==> config.mk <==
export PLATFORM = asap7
export DESIGN_NAME = sync_ram
export DESIGN_NICKNAME = d
export VERILOG_FILES = /design/src/rtl/sync_ram_pkg.sv /design/src/rtl/sync_ram_core.sv /design/src/rtl/sync_ram.sv
export SDC_FILE = /design/constraint.sdc
export NUM_CORES = 1
export LEC_CHECK = 0
export BUFFER_PORTS_ARGS = -buffer_cell BUFx2_ASAP7_75t_R
export CAP_MARGIN = 40
export CORE_MARGIN = 1
export CORE_UTILIZATION = 55
export CORNER = WC
export DETAILED_ROUTE_END_ITERATION = 8
export PLACE_DENSITY = 0.83
export REMOVE_ABC_BUFFERS = 1
export SYNTH_ARGS = -nofsm -noshare
export SYNTH_HDL_FRONTEND = slang
export SYNTH_HIERARCHICAL = 1
export SYNTH_MINIMUM_KEEP_SIZE = 0
export SYNTH_SLANG_ARGS = --single-unit
==> constraint.sdc <==
# times in ps, capacitances in fF
create_clock -name clk -period 1390 [get_ports clk]
set_input_delay 417 -clock clk [delete_from_list [all_inputs] [get_ports clk]]
set_output_delay 417 -clock clk [all_outputs]
set_load 1 [all_outputs]
==> src/rtl/sync_ram_pkg.sv <==
// Shared types and constants for the sync_ram memory block.
// Both the top-level FSM and the storage core import this package.
package sync_ram_pkg;

  typedef enum logic {
    CLEAR,
    IDLE
  } ram_state_t;

  localparam int READ_FIRST  = 0;
  localparam int WRITE_FIRST = 1;

endpackage

==> src/rtl/sync_ram_core.sv <==
// Storage array with one synchronous write port and one registered read port.
// The READ_MODE bypass selects old or new data for a same-address read/write.
module ram_core
  import sync_ram_pkg::*;
#(
  parameter int WORD      = 1,
  parameter int SIZE_LOG  = 8,
  parameter int READ_MODE = READ_FIRST
) (
  input  logic                clk,
  input  logic                reset,
  input  logic                we,
  input  logic [SIZE_LOG-1:0] waddr,
  input  logic [WORD-1:0]     wdata,
  input  logic                re,
  input  logic [SIZE_LOG-1:0] raddr,
  output logic [WORD-1:0]     rdata
);

  localparam int SIZE = 2 ** SIZE_LOG;

  logic [WORD-1:0] mem [SIZE];
  logic            bypass;

  assign bypass = (READ_MODE == WRITE_FIRST) && we && (waddr == raddr);

  // NOTE: the array has no reset; zeroing is done by the sweep so it maps to RAM.
  always_ff @(posedge clk) begin
    if (we) mem[waddr] <= wdata;
  end

  // Read-first falls out of the non-blocking update: mem[raddr] is still the old word.
  always_ff @(posedge clk) begin
    if (reset)   rdata <= '0;
    else if (re) rdata <= bypass ? wdata : mem[raddr];
  end

endmodule

==> src/rtl/sync_ram.sv <==
// Synchronous RAM with registered read, valid strobe and a hardware clear sweep.
// The FSM owns the write port during CLEAR and blocks user access while busy.
module sync_ram
  import sync_ram_pkg::*;
#(
  parameter int WORD      = 1,
  parameter int SIZE_LOG  = 8,
  parameter int READ_MODE = READ_FIRST
) (
  input  logic                clk,
  input  logic                reset,
  input  logic                clear,
  input  logic                read,
  input  logic                write,
  input  logic [SIZE_LOG-1:0] address,
  input  logic [WORD-1:0]     data_in,
  output logic [WORD-1:0]     data_out,
  output logic                data_valid,
  output logic                busy
);

  localparam int SIZE = 2 ** SIZE_LOG;

  ram_state_t          state;
  logic [SIZE_LOG-1:0] ptr;
  logic                mem_we;
  logic                mem_re;
  logic [SIZE_LOG-1:0] mem_waddr;
  logic [WORD-1:0]     mem_wdata;

  assign busy = (state == CLEAR);

  // NOTE: every always_comb output gets a default first so no latch is inferred.
  always_comb begin
    mem_we    = 1'b0;
    mem_re    = 1'b0;
    mem_waddr = address;
    mem_wdata = data_in;
    if (!reset) begin
      if (busy) begin
        mem_we    = 1'b1;
        mem_waddr = ptr;
        mem_wdata = '0;
      end else begin
        mem_we = write;
        mem_re = read;
      end
    end
  end

  // NOTE: sequential state uses non-blocking assignments only.
  always_ff @(posedge clk) begin
    if (reset) begin
      state      <= CLEAR;
      ptr        <= '0;
      data_valid <= 1'b0;
    end else begin
      case (state)
        CLEAR: begin
          data_valid <= 1'b0;
          ptr        <= ptr + 1'b1;
          if (ptr == {SIZE_LOG{1'b1}}) state <= IDLE;
        end
        IDLE: begin
          data_valid <= read;
          if (clear) begin
            state <= CLEAR;
            ptr   <= '0;
          end
        end
        default: state <= CLEAR;
      endcase
    end
  end

  ram_core #(
    .WORD      (WORD),
    .SIZE_LOG  (SIZE_LOG),
    .READ_MODE (READ_MODE)
  ) u_core (
    .clk   (clk),
    .reset (reset),
    .we    (mem_we),
    .waddr (mem_waddr),
    .wdata (mem_wdata),
    .re    (mem_re),
    .raddr (address),
    .rdata (data_out)
  );

  // SIZE is kept for readers of the sweep length; the terminal test is ptr=='1.
  logic unused_size;
  assign unused_size = (SIZE > 0);

endmodule

==> results of run 1 <==
[worst reg2reg max path, stage by stage (launching register included)]
cell and delay (ps):
DFFHQNx1 141, NAND2x1 109, NOR2x1 38, AO21x1 62, NOR2x1 41, AND4x1 114, BUFx2 118, AND3x1 76
OR2x2 30
[cells in the final DEF (no fill, tap or decap), types with 32 or more instances in the layout]
cell,count
AND2x2,33
DFFHQNx1,267
BUFx8,32
AO21x1,100
BUFx2,53
OA211x2,88
INVx1,90
AND3x1,290
AOI21x1,193
OR2x2,217
NAND2x1,175
[final timing paths]
kind           from             end  cells past startpoint
max           reset  u_core/mem[83]                     10
min          ptr[7]          ptr[7]                      1
max reg2reg   state  u_core/mem[83]                      8
min reg2reg  ptr[7]          ptr[7]                      1
[routing by layer]
| layer | wire [um] | track usage (%) |
|---|---|---|
| M2 | 1604 | 25.66 |
| M3 | 2184 | 22.34 |
| M4 | 460 | 2.033 |
| M5 | 80 | 1.861 |
| M6 | 0 | 0 |
| M7 | 0 | 0 |
[power breakdown]
| part | internal (W) | switching [W] |
|---|---|---|
| combinational | 0.0000271 | 0.0000293 |
| sequential | 0.000200 | 0.00000916 |
| clock | 0.0000821 | 0.0000637 |
| total | 0.000309 | 0.000102 |
[stage by stage]
stage / setup WS, ps / util, % / instances / hold WS [ps] / power, W
after CTS: 418.4 / 55.89 / 1836 / 94.35 / 0.0004141
after global routing: 388.9 / 55.89 / 1836 / 99.25 / 0.0004239
after detailed placement: 271.2 / 53.81 / 1778 / 93.12 / 0.0002737
after global placement: 290.9 / 53.81 / 1778 / 91.41 / 0.0002726
final: 400.9 / 55.89 / 1836 / 94.12 / 0.0004141
after floorplan: 138.8 / - / 1582 / 87.25 / 0.0002616
[sequential cells by signal (all words and copies together) (netlist names)]
signal        flops
u_core/mem      256
ptr               8
data_valid        1
state             1
u_core/rdata      1
[layout make-up]
cell class	count	area, um^2
Fill cell	1887	171.8
Sequential cell	267	77.86
Timing Repair Buffer	50	3.966
Tap cell	146	4.257
Clock buffer	58	8.077
Multi-Input combinational cell	1222	119.4
Inverter	93	4.170
[cells by family (layout without fill, tap and decap cells)]
| kind of cell | Yosys count | after routing | synth area share, % |
|---|---|---|---|
| AOI/OAI and AO/OA | 449 | 449 | 23.61 |
| and+or+nand+nor | 773 | 773 | 31.66 |
| buffers and inverters | 276 | 201 | 8.675 |
| DFF | 267 | 267 | 36.05 |
==> run summary, run 1 <==
DRT antenna net count: 0
Pwr Density: 1902 nW/um^2
Peak VDD IR: 0.0007144 V
fraction of registers with async set/reset: 0%
Worst Path Buf+Inv: 3
DRT iter0 DRCs: 352
worst hold path class: reg -> reg
post-route cell area: 217.7 um^2
final hold violations: 0
Tcrit/Tclk final: 71.16%
Final min period: 989.1 ps
GRT overflow: 0
Final Skew: 11.16 ps
Max stage delay on crit path: 117 ps
setup violators final: 0
CTS H-tree lvls: 2
Worst Setup Start Kind: input port
Resize count post-CTS: 0
die footprint: 475.9 um^2
Placer Congestion: 0.6050
largest net degree at the start of global routing: 96
slew margin rel.: 13.68%
core area: 389.5 um^2
cell count after synthesis: 1765
Syn Area/Cell: 0.1224 um^2
die width: 21.82 um
Num CTS Buffers: 34
starting density of the core: 55.44%
Root Buffer: BUFx4
Via density: 8.210
CP max-delay cell: BUFx2
post-synth top area cell: DFFHQNx1
ANT cells: 0
Fmax: 1011 MHz
Commonest cells post-synth: AND3x1 (290), DFFHQNx1 (267), OR2x2 (217)
Synth top area share: 36.05%
Max-cap violations: 0
worst skew pair latency: 137 ps
post-CTS setup buffers: 0
Setup TNS Final: 0 ps
vias in the first global route: 13350
Syn. warnings: 33
Cell Area, Synth: 216.0 um^2
worst slew pin tran: 276.2 ps
global-route wire length before repair: 6792 um
routed wire length per instance: 2.358 um
R2R Setup Slk: 637 ps
area growth from synthesis to layout: 0.8033%
Setup CP Type: in -> reg
post-DP HPWL: 2715 um
Distinct cells, synth: 33
Arr. time, crit path: 1102 ps
Worst Path Required: 1503 ps
Final Max Slew Viols: 0
drt pass-1 iters: 4
TritonCTS Sinks: 267
leakage dissipation: 2590 nW
die height: 21.82 um
WL final: 4330 um
post-synthesis sequential area ratio: 36.05%
cell row count: 73
top cells by area, synth: DFFHQNx1 (36%), AND3x1 (12%), AOI21x1 (10%)
drt drc: 0
worst-path cell chain: BUFx2 -> INVx1 -> NAND2x1 -> NOR2x1 -> AO21x1 -> NOR2x1 -> AND4x1 -> BUFx2 -> AND3x1 -> OR2x2
outcome: finished clean
#FFs+latches synth: 267
via count: 15070
clk slew on worst S/H paths: 22 ps
most frequent cell after synthesis: AND3x1
Top FF cell, synth: DFFHQNx1
Max Buffers Root-to-Sink: 3
DP Area: 209.6 um^2
CP Capture Type: flop
CTS tree: done
# nets final: 1682
IO buf count: 16
Hold Buf Count CTS: 0
share of cells above drive strength 1: 27.93%
total track usage: 10.72%
RSZ-0062 raised after global routing: false
delay-heaviest family, CP: simple AND/OR/NAND/NOR gates
CP max FO: 22
I/O pins: 17
No activity file was read; power rests on OpenSTA's default activity.
==> inputs of run 2 (changes only) <==
- clock period: 1390 -> 1000 ps (I/O delays scaled with it)
==> run summary, run 2 (synthesis gave the netlist of run 1 again) <==
DRT iter0 DRCs: 379
RSZ-0062 raised after global routing: false
via count: 15250
Peak VDD IR: 0.001123 V
post-CTS setup buffers: 0
largest net degree at the start of global routing: 64
die footprint: 475.9 um^2
fillers: 1834
IO buf count: 16
GRT overflow: 0
post-route setup slack: 250.6 ps
Worst Path Required: 1113 ps
Max-cap violations: 0
grt M3 use: 22.58%
ANT cells: 0
die width: 21.82 um
Final min period: 749.4 ps
Root Buffer: BUFx4
Worst Setup Start Kind: input port
final hold violations: 0
vias in the first global route: 13170
Max Buffers Root-to-Sink: 3
routed wire length per instance: 2.369 um
Setup CP Type: in -> reg
worst hold path class: reg -> reg
worst skew pair latency: 138 ps
Worst Path Buf+Inv: 4
global-route wire length before repair: 6861 um
total track usage: 10.94%
post-route cell area: 220.5 um^2
CTS H-tree lvls: 2
worst slew pin tran: 273.9 ps
Fmax: 1334 MHz
area growth from synthesis to layout: 2.099%
I/O pins: 17
drt drc: 0
Num CTS Buffers: 34
Max stage delay on crit path: 105 ps
outcome: finished clean
worst slack at placement: 117.4 ps
TritonCTS Sinks: 267
Resize count post-CTS: 0
internal power: 0.0004339 W
starting density of the core: 55.44%
drt pass-1 iters: 4
Pwr Density: 2624 nW/um^2
CP max-delay cell: AND3x1
DRT antenna net count: 0
Placer Congestion: 0.5958
cell row count: 73
Most Crowded Layer GR: M2
Gate power share: 14.1%
most frequent cells in the layout: AND3x1 (290), DFFHQNx1 (267), OR2x2 (217)
leakage dissipation: 2674 nW
max reg flops: 256
CP Capture Type: flop
Final Max Slew Viols: 0
post-DP HPWL: 2804 um
slew margin rel.: 14.40%
delay-heaviest family, CP: simple AND/OR/NAND/NOR gates
die height: 21.82 um
commonest non-fill, non-tap cell in the layout: AND3x1
core area: 389.5 um^2
clock share of power: 35.5%
CP max FO: 12
setup violators final: 0
Via density: 8.203
register share of total power: 50.4%
DP Area: 212.2 um^2
Hold Buf Count CTS: 0
CTS tree: done
switch share: 24.55%
M4 Use GR: 2.106%
# nets final: 1704
Arr. time, crit path: 862 ps
Sw Pwr: 0.0001421 W
WL final: 4404 um
worst-path cell chain: BUFx2 -> INVx1 -> NAND2x1 -> NOR2x1 -> AO21x1 -> INVx1 -> AND2x2 -> AND3x1 -> BUFx6f -> AND3x1 -> OR2x2
share of cells above drive strength 1: 28.90%
clk slew on worst S/H paths: 23 ps
top flop regs: u_core/mem: 256 flops, ptr: 8 flops
global routing usage on M2: 26.55%
Tcrit/Tclk final: 74.94%
Top reg by flops: u_core/mem
Final Skew: 7.724 ps
run 2: final cells by class:
cell class | instances | area (um^2) | area share [%]
Clock buffer | 58 | 8.165 | 3.703
Clock inverter | 1 | 0.1166 | 0.05290
Inverter | 93 | 4.170 | 1.891
Multi-Input combinational cell | 1222 | 119.4 | 54.14
Sequential cell | 267 | 77.86 | 35.31
Tap cell | 146 | 4.257 | 1.931
Timing Repair Buffer | 72 | 6.561 | 2.975
run 2: layer usage:
layer | wire length [um] | vias up | share of wire [%]
M1 | - | 5883 | -
M4 | 518 | 83 | 12
M2 | 1604 | 8284 | 36
M7 | 0 | - | 0
M6 | 0 | 0 | 0
M5 | 80 | 2 | 1.8
M3 | 2201 | 997 | 50
run 2: power by group through the flow:
stage	registers, W	clock network (W)	logic, W
after floorplan	0.000299	0	0.0000640
after global placement	0.000300	0	0.0000800
after detailed placement	0.000300	0	0.0000810
after CTS	0.000292	0.000205	0.0000812
after global routing	0.000293	0.000214	0.0000852
final	0.000292	0.000205	0.0000817
run 2: path summary, 6_finish.rpt:
check        slack (ps)  startpoint              to  cells after the start
max reg2reg         318       state  u_core/mem[34]                      9
max                 251       reset  u_core/mem[50]                     11
min                  93      ptr[7]          ptr[7]                      1
min reg2reg          93      ptr[7]          ptr[7]                      1
run 2: stage by stage:
step	TNS (ps)	hold slack [ps]	power [W]	std cells	util (%)
2_1_floorplan	-34087	87.25	0.0003627	1582	-
3_3_place_gp	0	91.05	0.0003797	1800	54.48
3_5_place_dp	0	93.41	0.0003811	1800	54.48
4_1_cts	0	93.75	0.0005779	1859	56.61
5_1_grt	0	99.97	0.0005918	1859	56.61
6_report	0	92.82	0.0005786	1859	56.61
==> inputs of run 3 (changes only) <==
- PLACE_DENSITY: 0.83 -> 0.86
- clock period: 1000 -> 620 ps (I/O delays scaled with it)
==> run summary, run 3 (synthesis gave the netlist of run 1 again) <==
Placer Congestion: 0.5945
routed wl M3: 2415 um
Total Power: 0.0009460 W
DRT iter0 DRCs: 400
WL M2: 1541 um
I/O pins: 17
Setup TNS Final: 0 ps
starting density of the core: 55.44%
Worst Path Required: 748 ps
Final Skew: 10.31 ps
Fin Hold WS: 76.18 ps
Resize count post-CTS: 0
final hold violations: 0
Via density: 8.025
post-CTS setup buffers: 0
Most Crowded Layer GR: M2
vias in the first global route: 14600
Fmax: 1788 MHz
ANT cells: 0
CP max FO: 18
top flop regs: u_core/mem: 256 flops, ptr: 8 flops
post-DP HPWL: 3235 um
setup violators final: 0
slew margin rel.: 49.40%
DRT antenna net count: 0
global-route wire length before repair: 7263 um
die footprint: 475.9 um^2
CTS H-tree lvls: 2
Pwr Density: 4034 nW/um^2
global routing usage on M2: 25.50%
Max-cap violations: 0
outcome: finished clean
commonest non-fill, non-tap cell in the layout: AND3x1
core area: 389.5 um^2
TritonCTS Sinks: 267
Final Max Slew Viols: 0
leakage dissipation: 3126 nW
CTS tree: done
share of cells above drive strength 1: 33.77%
die width: 21.82 um
via count: 15930
Setup CP Type: reg -> reg
area growth from synthesis to layout: 8.567%
Root Buffer: BUFx4
Hold Buf Count CTS: 0
Worst Setup Start Kind: flop
Peak VDD IR: 0.001554 V
grt M3 use: 25.37%
most frequent cells in the layout: AND3x1 (290), DFFHQNx1 (267), OR2x2 (217)
CP Capture Type: flop
cell row count: 73
clk slew on worst S/H paths: 23 ps
total track usage: 11.55%
worst skew pair latency: 138 ps
GRT overflow: 0
routed wire length per instance: 2.329 um
drt drc: 0
worst slew pin tran: 161.9 ps
drt pass-1 iters: 4
Num CTS Buffers: 34
Top reg by flops: u_core/mem
Tcrit/Tclk final: 90.19%
WL final: 4623 um
worst hold path class: in -> reg
largest net degree at the start of global routing: 45
die height: 21.82 um
M4 WL post-DR: 520 um
RSZ-0062 raised after global routing: false
Final min period: 559.2 ps
# nets final: 1834
M4 Use GR: 2.106%
Max Buffers Root-to-Sink: 3
Arr. time, crit path: 687 ps
max reg flops: 256
IO buf count: 16
run 3: cell count changes in the layout (fill, tap and decap cells not counted):
cell,previous run,this run
BUFx5,6,7
BUFx3,17,35
BUFx2,51,101
BUFx10,2,5
INVx6,1,0
BUFx4f,6,2
BUFx6f,11,70
run 3: worst paths after layout:
kind / start / end / slack, ps / cells past startpoint
hold / removal: read / data_valid / 76 / 2
setup reg to reg: state / u_core/mem[126] / 61 / 11
hold reg to reg: ptr[7] / ptr[7] / 96 / 1
setup / recovery: state / u_core/mem[126] / 61 / 11
run 3: final cells by class:
class | count | area [um^2]
clock buffers | 55 | 8.165
repair buffers | 202 | 20.65
fillers | 1798 | 155.1
flip-flops and latches | 267 | 77.86
well taps | 146 | 4.257
inverters | 93 | 4.170
multi-input cells | 1222 | 119.4
run 3: stage by stage:
| stage | setup slack, ps | instances | area [um^2] | utilization [%] |
|---|---|---|---|---|
| after floorplan | -400.2 | 1582 | 201.4 | - |
| after global placement | -18.44 | 1930 | 226.3 | 58.10 |
| after detailed placement | -23.87 | 1930 | 226.3 | 58.10 |
| after CTS | 66.95 | 1985 | 234.5 | 60.19 |
| after global routing | 49.16 | 1985 | 234.5 | 60.19 |
| final | 60.83 | 1985 | 234.5 | 60.19 |
run 3: power breakdown:
group          switching (W)  internal [W]  total, W
Combinational      0.0000691     0.0000719  0.000143
Sequential         0.0000212      0.000449  0.000471
Clock               0.000141      0.000191  0.000332
run 3: metal layers:
layer | part of all wire (%) | up-vias
M7 | 0 | -
M6 | 0 | 0
M5 | 3.1 | 0
M4 | 11 | 106
M3 | 52 | 1045
M2 | 33 | 8639
M1 | - | 6139
run 3: worst max-delay path, cell delays in order (launching register included):
cell and delay (ps):
DFFHQNx1 118, NAND2x1 44, BUFx6f 40, NOR2x1 16, AO21x1 49, INVx1 25, AND2x2 39, AND4x1 69
BUFx6f 53, BUFx2 44, NAND2x1 15, AO21x1 33
